===== src/rtl/dac_serial_pkg.sv =====
//==============================================================================
// dac_serial_pkg: shared frame layout, FSM encoding and PD-mode codes for the DAC link. Rev 1.0
//==============================================================================
`default_nettype none

package dac_serial_pkg;

  localparam int FRAME_BITS_DEF = 16;
  localparam int PD_MSB         = 13;
  localparam int PD_LSB         = 12;
  localparam int DATA_MSB       = 11;

  typedef enum logic [1:0] {
    IDLE  = 2'd0,
    SHIFT = 2'd1,
    DONE  = 2'd2
  } rx_state_t;

  localparam logic [1:0] PD_NORMAL = 2'b00;
  localparam logic [1:0] PD_1K     = 2'b01;
  localparam logic [1:0] PD_100K   = 2'b10;
  localparam logic [1:0] PD_HIZ    = 2'b11;

endpackage

`default_nettype wire


===== src/rtl/dac_rx_sync_edge.sv =====
//==============================================================================
// dac_rx_sync_edge: multi-flop synchroniser with one edge-detect flop (rise/fall pulses). Rev 1.0
//==============================================================================
`default_nettype none

module dac_rx_sync_edge #(
  parameter int   STAGES    = 2,
  parameter logic RESET_VAL = 1'b0
) (
  input  logic clk,
  input  logic rst_n,
  input  logic async_in,
  output logic level,
  output logic rise,
  output logic fall
);

  logic [STAGES-1:0] sync_q;
  logic              prev_q;

  always_ff @(posedge clk or negedge rst_n) begin
    if (!rst_n) begin
      sync_q <= {STAGES{RESET_VAL}};
      prev_q <= RESET_VAL;
    end else begin
      sync_q <= {sync_q[STAGES-2:0], async_in};
      prev_q <= sync_q[STAGES-1];
    end
  end

  assign level = sync_q[STAGES-1];
  assign rise  = ~prev_q &  sync_q[STAGES-1];
  assign fall  =  prev_q & ~sync_q[STAGES-1];

endmodule

`default_nettype wire


===== src/rtl/dac_serial_rx.sv =====
//==============================================================================
// dac_serial_rx: oversampling 3-wire DAC frame receiver; DAC_RX_ERRCNT_EN adds err_clr/err_count. Rev 1.0
//==============================================================================
`default_nettype none

module dac_serial_rx
  import dac_serial_pkg::*;
#(
  parameter int FRAME_BITS  = FRAME_BITS_DEF,
  parameter int DATA_W      = DATA_MSB + 1,
  parameter int SYNC_STAGES = 2
) (
  input  logic              clk,
  input  logic              rst_n,
  input  logic              sclk,
  input  logic              sync,
  input  logic              din,
  output logic [DATA_W-1:0] data_out,
  output logic [1:0]        pd_mode,
  output logic              data_valid,
  output logic              frame_err,
`ifdef DAC_RX_ERRCNT_EN
  input  logic              err_clr,
  output logic [7:0]        err_count,
`endif
  output logic              busy
);

  // Only the low 14 frame bits are ever presented, so the top two bits fall off the end.
  localparam int              KEEP_W   = PD_MSB + 1;
  localparam int              CNT_W    = $clog2(FRAME_BITS + 1);
  localparam logic [CNT_W-1:0] FULL_CNT = CNT_W'(FRAME_BITS);

  logic sclk_lvl, sclk_rise, sclk_fall;
  logic sync_lvl, sync_rise, sync_fall;
  logic din_s, din_rise, din_fall;

  dac_rx_sync_edge #(.STAGES(SYNC_STAGES), .RESET_VAL(1'b1)) u_sclk_sync (
    .clk(clk), .rst_n(rst_n), .async_in(sclk),
    .level(sclk_lvl), .rise(sclk_rise), .fall(sclk_fall)
  );

  dac_rx_sync_edge #(.STAGES(SYNC_STAGES), .RESET_VAL(1'b1)) u_sync_sync (
    .clk(clk), .rst_n(rst_n), .async_in(sync),
    .level(sync_lvl), .rise(sync_rise), .fall(sync_fall)
  );

  dac_rx_sync_edge #(.STAGES(SYNC_STAGES), .RESET_VAL(1'b0)) u_din_sync (
    .clk(clk), .rst_n(rst_n), .async_in(din),
    .level(din_s), .rise(din_rise), .fall(din_fall)
  );

  logic unused_sync_taps;
  assign unused_sync_taps = ^{sclk_lvl, sclk_rise, sync_lvl, din_rise, din_fall};

  rx_state_t          state_q, state_nxt;
  logic [CNT_W-1:0]   cnt_q, cnt_nxt;
  logic [KEEP_W-1:0]  shift_q, shift_nxt;
  logic               load, abort;

  always_ff @(posedge clk or negedge rst_n) begin
    if (!rst_n) begin
      state_q <= IDLE;
      cnt_q   <= '0;
      shift_q <= '0;
    end else begin
      state_q <= state_nxt;
      cnt_q   <= cnt_nxt;
      shift_q <= shift_nxt;
    end
  end

  always_comb begin
    state_nxt = state_q;
    cnt_nxt   = cnt_q;
    shift_nxt = shift_q;
    load      = 1'b0;
    abort     = 1'b0;
    case (state_q)
      IDLE: begin
        if (sync_fall) begin
          state_nxt = SHIFT;
          cnt_nxt   = '0;
          shift_nxt = '0;
        end
      end
      SHIFT: begin
        if (cnt_q == FULL_CNT) begin
          // A complete frame is published even if sync already rose; skip DONE then.
          load      = 1'b1;
          state_nxt = sync_rise ? IDLE : DONE;
        end else if (sync_rise) begin
          abort     = 1'b1;
          state_nxt = IDLE;
        end else if (sclk_fall) begin
          shift_nxt = {shift_q[KEEP_W-2:0], din_s};
          cnt_nxt   = cnt_q + CNT_W'(1);
        end
      end
      DONE: begin
        if (sync_rise) begin
          state_nxt = IDLE;
        end
      end
      default: state_nxt = IDLE;
    endcase
  end

  always_ff @(posedge clk or negedge rst_n) begin
    if (!rst_n) begin
      data_out   <= '0;
      pd_mode    <= PD_NORMAL;
      data_valid <= 1'b0;
      frame_err  <= 1'b0;
    end else begin
      data_valid <= load;
      frame_err  <= abort;
      if (load) begin
        data_out <= shift_q[DATA_W-1:0];
        pd_mode  <= shift_q[PD_MSB:PD_LSB];
      end
    end
  end

  assign busy = (state_q != IDLE);

`ifdef DAC_RX_ERRCNT_EN
  always_ff @(posedge clk or negedge rst_n) begin
    if (!rst_n) begin
      err_count <= 8'd0;
    end else if (err_clr) begin
      err_count <= 8'd0;
    end else if (abort && (err_count != 8'hFF)) begin
      err_count <= err_count + 8'd1;
    end
  end
`endif

endmodule

`default_nettype wire


===== config.mk =====
export PLATFORM = asap7
export DESIGN_NAME = dac_serial_rx
export DESIGN_NICKNAME = d
export VERILOG_FILES = /design/src/rtl/dac_serial_pkg.sv /design/src/rtl/dac_rx_sync_edge.sv /design/src/rtl/dac_serial_rx.sv
export SDC_FILE = /design/constraint.sdc
export NUM_CORES = 1
export LEC_CHECK = 0
export BUFFER_PORTS_ARGS = -buffer_cell BUFx2_ASAP7_75t_R
export CELL_PAD_IN_SITES_DETAIL_PLACEMENT = 0
export CELL_PAD_IN_SITES_GLOBAL_PLACEMENT = 1
export CORE_MARGIN = 2
export CORE_UTILIZATION = 48
export CORNER = WC
export CTS_CLUSTER_SIZE = 12
export DETAILED_ROUTE_END_ITERATION = 10
export GPL_TIMING_DRIVEN = 0
export HOLD_SLACK_MARGIN = 5.0
export PLACE_DENSITY_LB_ADDON = 0.1
export RECOVER_POWER = 50
export SLEW_MARGIN = 10
export SYNTH_ARGS = -nofsm -noshare
export SYNTH_HDL_FRONTEND = slang
export SYNTH_SLANG_ARGS = --single-unit

===== constraint.sdc =====
# times in ps, capacitances in fF
create_clock -name clk -period 525 [get_ports clk]
set_clock_uncertainty 15 [all_clocks]
set_input_delay 26.25 -clock clk [delete_from_list [all_inputs] [get_ports clk]]
set_output_delay 26.25 -clock clk [all_outputs]
set_load 1 [all_outputs]

==> run metrics, run 1 <==
Crit Reg-Reg Startpoint u_sync_sync.sync_q[1]$_DFF_PN1_; Fillers 313; number of library cell types mapped by synthesis 23; Top FF cell, synth DFFASRHQNx1; register area share after synthesis 61.5%; Clock Path Buffers 2; crit path DAT 506 ps; pin count of the biggest net entering global routing 20; worst-skew pair later-pin latency 85 ps; 1st-pass router iterations 4; post-CTS setup buffer count 0; Vias 1777; register area 17.1 sq um; Max Slew Vio Count 0; status finished, final reports clean; RSZ-0062 raised after global routing no; Vias/cell 5.75; boundary pin count 22; most common cell in the netlist DFFASRHQNx1; H-tree Lvls 2; fmax 2.13 GHz; final core utilization 63.8%; Hold/Removal Path Class input port to async pin; Post-Syn Instances 164; ys async rst share 100%; Starting Density 50.7%; area of the multi-input gates 8.66 sq um; LEAKAGE 336 nW; Clk pin slew, worst setup/hold paths 66 ps; Startpoint Class flip-flop; drt drc 0; Worst EP required 561 ps; Antenna Nets Post-Route 0; worst-margin pin slew 125 ps; Final Instance Area 34.9 sq um; Routed WL per cell 1.60 microns; CTS tree done; register bit total from synthesis 45; Cells after DPL 285; syn_area_per_cell 0.169 sq um; CTS Sinks 45; First DRT Iteration DRCs 40; post-CTS sizing 0; Syn Std Cell Area 27.7 sq um; Routability Congestion 0.554; Overflow after GRT 0; final critical-path share of the clock period 89.6%; die area 135 sq um; Placed Area 33.2 sq um; Pwr Total 0.137 mW; final setup vio count 0; minimum clock period 471 ps; total global-route track usage 4.57%; Buffers on Ports 21; Ant. Diodes 0; Detail Placement HPWL 343 microns; Synth area leaders DFFASRHQNx1, OAI22x1, OA21x2, NAND2x1, INVx1; Max Cap Viol 0; final WL 494 microns; worst IR drop on VDD 1.34 mV; Max Fanout on Critical Path 10; layout cell share with drive strength beyond 1 30.2%; hold buffers post-CTS 16; Critical R2R Capture shift_q[4]$_DFFE_PN0P_; Chip Height 11.6 microns; Synth top area share 61.5%; Core Box Area 54.7 sq um; commonest cells in the netlist DFFASRHQNx1, INVx1, NAND2x1, OA21x2, OAI22x1; Reg2Reg Setup Slack 54 ps; Non-Filler Instances 309; CP Class flip-flop to flip-flop; Yosys top cell by area DFFASRHQNx1; PD cells 3940 nW/um^2; yosys warns 1; CTS buffer count 5; first-pass GRT wire length 804 microns; max_slew headroom 61.0%; Final Hold Vio Count 0; NumNets Final 259; FP Rows 27; Die X 11.6 microns; Worst R2R Path Depth 6; final setup TNS 0 ps; clock root cell BUFx2; CP Capture Type flip-flop; Syn-to-layout area delta 25.9%; vias in the first global route 1650
[flip-flops by register name, summed over array words and instances, names as in the netlist]
name / cells
u_sclk_sync.sync_q: 2
frame_err: 1
data_out: 12
data_valid: 1
shift_q: 14
state_q: 2
pd_mode: 2
cnt_q: 5
u_sync_sync.sync_q: 2
u_sync_sync.prev_q: 1
u_sclk_sync.prev_q: 1
u_din_sync.sync_q: 2
[how the worst max path moves through the flow]
stage | start | endpoint | slack, ps | cells past startpoint
3_3_place_gp | u_sync_sync.sync_q[1]$_DFF_PN1_ | shift_q[6]$_DFFE_PN0P_ | 80 | 6
4_1_cts | u_sync_sync.sync_q[1]$_DFF_PN1_ | shift_q[4]$_DFFE_PN0P_ | 60 | 6
2_1_floorplan | state_q[0]$_DFFE_PN0P_ | shift_q[10]$_DFFE_PN0P_ | 105 | 7
5_1_grt | u_sync_sync.sync_q[1]$_DFF_PN1_ | shift_q[8]$_DFFE_PN0P_ | 41 | 6
6_report | u_sync_sync.sync_q[1]$_DFF_PN1_ | shift_q[4]$_DFFE_PN0P_ | 54 | 6
3_5_place_dp | u_sync_sync.sync_q[1]$_DFF_PN1_ | shift_q[4]$_DFFE_PN0P_ | 73 | 6
[area by class of cell]
cell class / count / area share [%]
Buffer: 6 / 1.71
Clock buffer: 7 / 2.13
Clock inverter: 1 / 0.292
Inverter: 31 / 3.96
Multi-Input combinational cell: 81 / 24.8
Sequential cell: 45 / 48.8
Tap cell: 54 / 4.51
Tie cell: 45 / 5.63
Timing Repair Buffer: 39 / 8.14
[metrics by stage]
step	worst slack (ps)	hold WS [ps]
6_report	54.4	10.3
5_1_grt	41.3	10.4
4_1_cts	60.4	7.85
3_5_place_dp	72.6	18.2
3_3_place_gp	80.3	18.1
2_1_floorplan	105	-31.6
[cell families after synthesis]
| group | Yosys count | share of synthesized area [%] |
|---|---|---|
| AO/OA/AOI/OAI | 47 | 19.9 |
| AND/OR/NAND/NOR | 34 | 11.3 |
| other | 1 | 0.158 |
| buffers and inverters | 37 | 7.15 |
| flip-flops | 45 | 61.5 |
[cells in the final DEF, fill, tap and decap left out, types with 2 or more instances in the layout]
cell / n
BUFx2: 47
DFFASRHQNx1: 45
TIEHIx1: 45
INVx1: 30
NAND2x1: 17
OA21x2: 16
OAI22x1: 14
AND4x1: 7
AO21x1: 7
AND2x2: 4
OAI21x1: 4
BUFx6f: 2
NOR2x1: 2
AOI21x1: 2
OR3x1: 2
[worst max-delay path: stages (launching register included)]
cell	delay, ps
DFFASRHQNx1	131
AND2x4	47
AO32x1	57
OAI21x1	49
AOI21x1	58
BUFx6f	52
OAI22x1	24
[power breakdown]
group	switching (mW)	total (mW)	internal, mW
registers	0.00595	0.0623	0.0562
logic	0.0168	0.0292	0.0121
clock network	0.0260	0.0461	0.0200
total	0.0488	0.137	0.0884
[per-layer routing]
metal | global-route usage, % | routed length [microns] | vias up
M2 | 10.2 | 202 | 1018
M6 | 0 | 0 | 0
M3 | 8.79 | 239 | 76
M1 | - | - | 670
M4 | 2.23 | 43 | 13
M7 | 0 | 0 | -
M5 | 1.18 | 9 | 0
No activity file was read; power rests on OpenSTA's default activity.
==> run 2: changes to the inputs <==
--- a/config.mk
+++ b/config.mk
@@ -9,8 +9,9 @@
 export CELL_PAD_IN_SITES_DETAIL_PLACEMENT = 0
 export CELL_PAD_IN_SITES_GLOBAL_PLACEMENT = 1
 export CORE_MARGIN = 2
-export CORE_UTILIZATION = 48
+export CORE_UTILIZATION = 50
 export CORNER = WC
+export CTS_BUF_LIST = BUFx8_ASAP7_75t_R
 export CTS_CLUSTER_SIZE = 12
 export DETAILED_ROUTE_END_ITERATION = 10
 export GPL_TIMING_DRIVEN = 0
==> run 2 against run 1 <==
Via count fell by 5.1%; flip-flop and latch count stayed put; register-to-register slack better by 21 ps; sequential power rose by 0.6%; core utilization rose by 3.3 points; die area shrank 2.6%; final cell count decreased by 3.2%; critical endpoint is now shift_q[5]$_DFFE_PN0P_; largest cell class unchanged.
==> run metrics, run 2 (synthesis gave the netlist of run 1 again) <==
Vias 1686 (-5.1%); final critical-path share of the clock period 85.6% (-4.1 points); final setup TNS 0 ps (unchanged); final setup vio count 0 (unchanged); Starting Density 53.8% (+3.1 points); Die X 11.4 microns (-1.3%); LEAKAGE 336 nW (-0.11%); Startpoint Class flip-flop; Largest regs shift_q: 14 flops, data_out: 12 flops, cnt_q: 5 flops; M3 WL post-DR 205 microns (-14%); status finished, final reports clean; Final Hold Vio Count 0 (unchanged); die area 131 sq um (-2.6%); Crit. Startpoint u_sync_sync.sync_q[1]$_DFF_PN1_; fmax 2.23 GHz (+4.8%); worst hold endpoint u_sclk_sync.sync_q[0]$_DFF_PN1_; Core Box Area 51.6 sq um (-5.8%); Worst Path Buf+Inv 1 (unchanged); Crit Reg-Reg Startpoint u_sync_sync.sync_q[1]$_DFF_PN1_; final setup margin 75.8 ps (+21.4 ps); post-CTS setup buffer count 0 (unchanged); RSZ-0062 raised after global routing no; Syn-to-layout area delta 24.7%; boundary pin count 22 (unchanged); final WL 438 microns (-11%); Non-Filler Instances 299 (-3.2%); Critical R2R Capture shift_q[5]$_DFFE_PN0P_; first-pass GRT wire length 751 microns (-6.6%); Fillers 284 (-9.3%); Max Slew Vio Count 0 (unchanged); H-tree Lvls 2 (unchanged); Overflow after GRT 0 (unchanged); drt drc 0 (unchanged); Worst EP required 543 ps (-17 ps); Cells after DPL 281 (-1.4%); CTS Sinks 45 (unchanged); Max Cap Viol 0 (unchanged); clock root cell BUFx8; Max Fanout on Critical Path 10 (unchanged); sequential power share 42.5% (-2.8 points); clock power share 38.4% (+4.9 points); 1st-pass router iterations 2 (-2); PD cells 4260 nW/um^2 (+8.2%); Vias/cell 5.64 (-1.9%); Pwr Total 0.147 mW (+7.2%); layout cell share with drive strength beyond 1 27.5% (-2.7 points); worst-skew pair later-pin latency 68 ps (-17 ps); First DRT Iteration DRCs 48 (+20%); total global-route track usage 4.31% (-0.26 points); Buffers on Ports 21 (unchanged); max_slew headroom 5.57% (-55 points); Sw Share 32.3% (-3.2 points); Critical-path top delay cell DFFASRHQNx1; hold path depth 4; worst-margin pin slew 302 ps (+177 ps); vias in the first global route 1562 (-5.3%); worst hold slack 20.6 ps (+10.3 ps); Routability Congestion 0.552 (-0.47%); CP delay by family, top compound AO/OA/AOI/OAI gates; Worst R2R Path Depth 6 (unchanged); most frequent cells in the layout DFFASRHQNx1, TIEHIx1, BUFx2; WL M2 183 microns (-9.4%); max incr delay on CP 119 ps (-13 ps); hold buffers post-CTS 10 (-6); post-CTS sizing 0 (unchanged); Ant. Diodes 0 (unchanged); max reg flops 14 (unchanged); pin count of the biggest net entering global routing 46 (+130%); M4 wire len 44 microns (+2.3%); Detail Placement HPWL 309 microns (-9.9%); min-delay src sclk; Psw 0.0475 mW (-2.6%); Clk pin slew, worst setup/hold paths 24 ps (-42 ps); worst slack, placed 76.8 ps (+4.19 ps); FP Rows 26 (-3.7%); CTS tree done; crit-path cells AND2x4, AO32x1, OAI21x1, AOI21x1, BUFx6f, OAI22x1; CP Capture Type flip-flop; NumNets Final 251 (-3.1%); worst IR drop on VDD 1.66 mV (+24%); Reg2Reg Setup Slack 76 ps (+21 ps); Hold/Removal Path Class input port to flip-flop; CTS buffer count 5 (unchanged); Routed WL per cell 1.46 microns (-8.4%); Chip Height 11.4 microns (-1.3%); power share of the combinational group 19.0% (-2.2 points); crit path DAT 468 ps (-39 ps); Most flops, register shift_q; minimum clock period 449 ps (-21.4 ps); Clock Path Buffers 2 (unchanged); P_int 0.0995 mW (+13%); Antenna Nets Post-Route 0 (unchanged); CP Class flip-flop to flip-flop
-- run 2: cell type report --
| cell class | count | area [sq um] | area share, % |
|---|---|---|---|
| Sequential cell | 45 | 17.1 | 49.3 |
| Inverter | 31 | 1.39 | 4.00 |
| Multi-Input combinational cell | 81 | 8.66 | 25.0 |
| Tie cell | 45 | 1.97 | 5.69 |
| Timing Repair Buffer | 31 | 2.26 | 6.53 |
| Clock inverter | 2 | 0.117 | 0.337 |
| Tap cell | 52 | 1.52 | 4.38 |
| Clock buffer | 6 | 1.05 | 3.03 |
| Buffer | 6 | 0.598 | 1.73 |
-- run 2: tightest hold or removal path: stages --
cell and delay (ps):
BUFx2 23, BUFx2 26, BUFx2 26, BUFx2 26
-- run 2: through the flow --
step	cell area, sq um	util, %
after floorplan	29.7	-
after global placement	32.7	63.5
after detailed placement	32.7	63.5
after CTS	34.6	67.2
after global routing	34.6	67.1
final	34.6	67.1
-- run 2: layer usage --
metal / track usage [%] / part of all wire [%] / up-vias
M7: 0 / 0 / -
M6: 0 / 0 / 0
M5: 1.01 / 1.1 / 0
M4: 2.27 / 10 / 10
M3: 7.66 / 47 / 71
M2: 10.2 / 42 / 951
M1: - / - / 654
-- run 2: power groups by stage --
stage | registers (mW) | logic (mW) | clock network, mW
2_1_floorplan | 0.0630 | 0.0225 | 0
3_3_place_gp | 0.0638 | 0.0268 | 0
3_5_place_dp | 0.0639 | 0.0272 | 0
4_1_cts | 0.0627 | 0.0282 | 0.0569
5_1_grt | 0.0633 | 0.0296 | 0.0597
6_report | 0.0627 | 0.0281 | 0.0566
-- run 2: worst max-delay path by stage --
stage	to	slack, ps	cells past startpoint
after global routing	shift_q[12]$_DFFE_PN0P_	61	6
after CTS	shift_q[12]$_DFFE_PN0P_	76	6
after global placement	shift_q[7]$_DFFE_PN0P_	80	6
after detailed placement	shift_q[8]$_DFFE_PN0P_	77	6
after floorplan	shift_q[10]$_DFFE_PN0P_	105	7
final	shift_q[5]$_DFFE_PN0P_	76	6
==> run 3: changes to the inputs <==
--- a/config.mk
+++ b/config.mk
@@ -8,7 +8,7 @@
 export BUFFER_PORTS_ARGS = -buffer_cell BUFx2_ASAP7_75t_R
 export CELL_PAD_IN_SITES_DETAIL_PLACEMENT = 0
 export CELL_PAD_IN_SITES_GLOBAL_PLACEMENT = 1
-export CORE_MARGIN = 2
+export CORE_MARGIN = 0.5
 export CORE_UTILIZATION = 50
 export CORNER = WC
 export CTS_BUF_LIST = BUFx8_ASAP7_75t_R
==> run 3 against run 2 <==
Clock power hardly changed; worst setup slack worse by 10 ps; combinational power rose by 2%; die area decreased by 46%; non-clock buffer count increased by 4.
==> run metrics, run 3 (synthesis gave the netlist of run 1 again) <==
Ant. Diodes 0 (unchanged); Routability Congestion 0.525 (-4.9%); CTS tree done; Psw 0.0479 mW (+0.70%); Cells after DPL 285 (+1.4%); status finished, final reports clean; Buffers on Ports 21 (unchanged); FP Rows 27 (+3.8%); LEAKAGE 339 nW (+1.1%); power share of the combinational group 19.5% (+0.5 points); M4 wire len 35 microns (-20%); final setup TNS 0 ps (unchanged); 1st-pass router iterations 3 (+1); Critical R2R Capture shift_q[5]$_DFFE_PN0P_; Worst R2R Path Depth 6 (unchanged); sequential power share 42.3% (-0.2 points); First DRT Iteration DRCs 23 (-52%); max incr delay on CP 119 ps (about the same); Crit Reg-Reg Startpoint u_sync_sync.sync_q[1]$_DFF_PN1_; Sw Share 32.3% (+0.089 points); Critical-path top delay cell DFFASRHQNx1; first-pass GRT wire length 704 microns (-6.3%); Chip Height 8.45 microns (-26%); Pwr Total 0.148 mW (+0.42%); Startpoint Class flip-flop; Largest regs shift_q: 14 flops, data_out: 12 flops, cnt_q: 5 flops; H-tree Lvls 2 (unchanged); Starting Density 51.4% (-2.4 points); Clock Path Buffers 2 (unchanged); Detail Placement HPWL 308 microns (-0.26%); P_int 0.0998 mW (+0.29%); CP Class flip-flop to flip-flop; max reg flops 14 (unchanged); worst slack, placed 71.5 ps (-5.29 ps); worst-skew pair later-pin latency 68 ps (about the same); post-CTS sizing 0 (unchanged); worst-margin pin slew 127 ps (-176 ps); Reg2Reg Setup Slack 66 ps (-10 ps); final WL 437 microns (-0.23%); Die X 8.45 microns (-26%); M3 WL post-DR 220 microns (+7.3%); fmax 2.18 GHz (-2.2%); worst IR drop on VDD 1.23 mV (-26%); Max Cap Viol 0 (unchanged); pin count of the biggest net entering global routing 19 (-59%); Final Hold Vio Count 0 (unchanged); max_slew headroom 60.5% (+55 points); Max Slew Vio Count 0 (unchanged); Clk pin slew, worst setup/hold paths 24 ps (about the same); Most flops, register shift_q; WL M2 170 microns (-7.1%); Routed WL per cell 1.43 microns (-2.2%); die area 71.4 sq um (-46%); Max Fanout on Critical Path 10 (unchanged); Overflow after GRT 0 (unchanged); most frequent cells in the layout DFFASRHQNx1, TIEHIx1, BUFx2; Vias 1746 (+3.6%); Vias/cell 5.72 (+1.5%); Fillers 288 (+1.4%); crit path DAT 478 ps (+10 ps); Core Box Area 53.9 sq um (+4.6%); total global-route track usage 8.26% (+4.0 points); clock root cell BUFx8; vias in the first global route 1599 (+2.4%); Non-Filler Instances 305 (+2.0%); final setup vio count 0 (unchanged); Antenna Nets Post-Route 0 (unchanged); crit-path cells AND2x4, AO32x1, OAI21x1, AOI21x1, BUFx6f, OAI22x1; drt drc 0 (unchanged); Crit. Startpoint u_sync_sync.sync_q[1]$_DFF_PN1_; RSZ-0062 raised after global routing no; clock power share 38.2% (-0.2 points); Worst EP required 543 ps (about the same); CTS Sinks 45 (unchanged); Hold/Removal Path Class input port to async pin; CP Capture Type flip-flop; PD cells 4230 nW/um^2 (-0.58%); NumNets Final 255 (+1.6%); layout cell share with drive strength beyond 1 28.7% (+1.2 points); final critical-path share of the clock period 87.5% (+1.9 points); final setup margin 65.7 ps (-10.1 ps); CTS buffer count 5 (unchanged); Syn-to-layout area delta 26.0%; boundary pin count 22 (unchanged); minimum clock period 459 ps (+10.1 ps)
## run 3: layout make-up
type,count,area (sq um),area share (%)
buffer,6,0.598,1.71
clock buffer,6,1.05,3.00
clock inverter,2,0.117,0.334
inverter,31,1.39,3.96
multi-input combinational,81,8.66,24.8
sequential,45,17.1,48.8
tap,54,1.57,4.50
tie,45,1.97,5.63
timing repair buffer,35,2.55,7.30
## run 3: repair_timing
| item | in CTS | in global routing |
|---|---|---|
| hold buffers | 12 | 0 |
| setup buffers | 0 | 0 |
| hold endpoints to repair | 18 | 0 |
## run 3: power by group through the flow
stage	logic (mW)	clock network, mW	registers [mW]
after global routing	0.0303	0.0597	0.0631
final	0.0288	0.0565	0.0626
after CTS	0.0292	0.0572	0.0627
after floorplan	0.0225	0	0.0630
after global placement	0.0267	0	0.0637
after detailed placement	0.0279	0	0.0638
## run 3: worst max path at each step
stage / endpoint
after global placement: shift_q[7]$_DFFE_PN0P_
final: shift_q[5]$_DFFE_PN0P_
after global routing: shift_q[11]$_DFFE_PN0P_
after detailed placement: shift_q[5]$_DFFE_PN0P_
after CTS: shift_q[5]$_DFFE_PN0P_
after floorplan: shift_q[10]$_DFFE_PN0P_
## run 3: through the flow
stage	util, %	hold WS (ps)	cell area, sq um
3_5_place_dp	61.5	18.1	33.2
5_1_grt	64.8	20.2	35.0
6_report	64.8	19.7	35.0
3_3_place_gp	60.8	18.0	32.8
4_1_cts	65.3	10.8	35.2
2_1_floorplan	-	-31.6	29.7
## run 3: worst max-delay path: cells and delay by family, from the launching register on
kind	cells	cell delay [ps]
buffers and inverters	1	51
AOI/OAI and AO/OA	4	188
and+or+nand+nor	1	47
DFF	1	119
## run 3: metal layers
metal  GRT usage, %  share of wire [%]
M5             2.71                2.5
M7                0                  0
M3             16.2                 50
M4             2.71                8.0
M6                0                  0
M2             19.2                 39
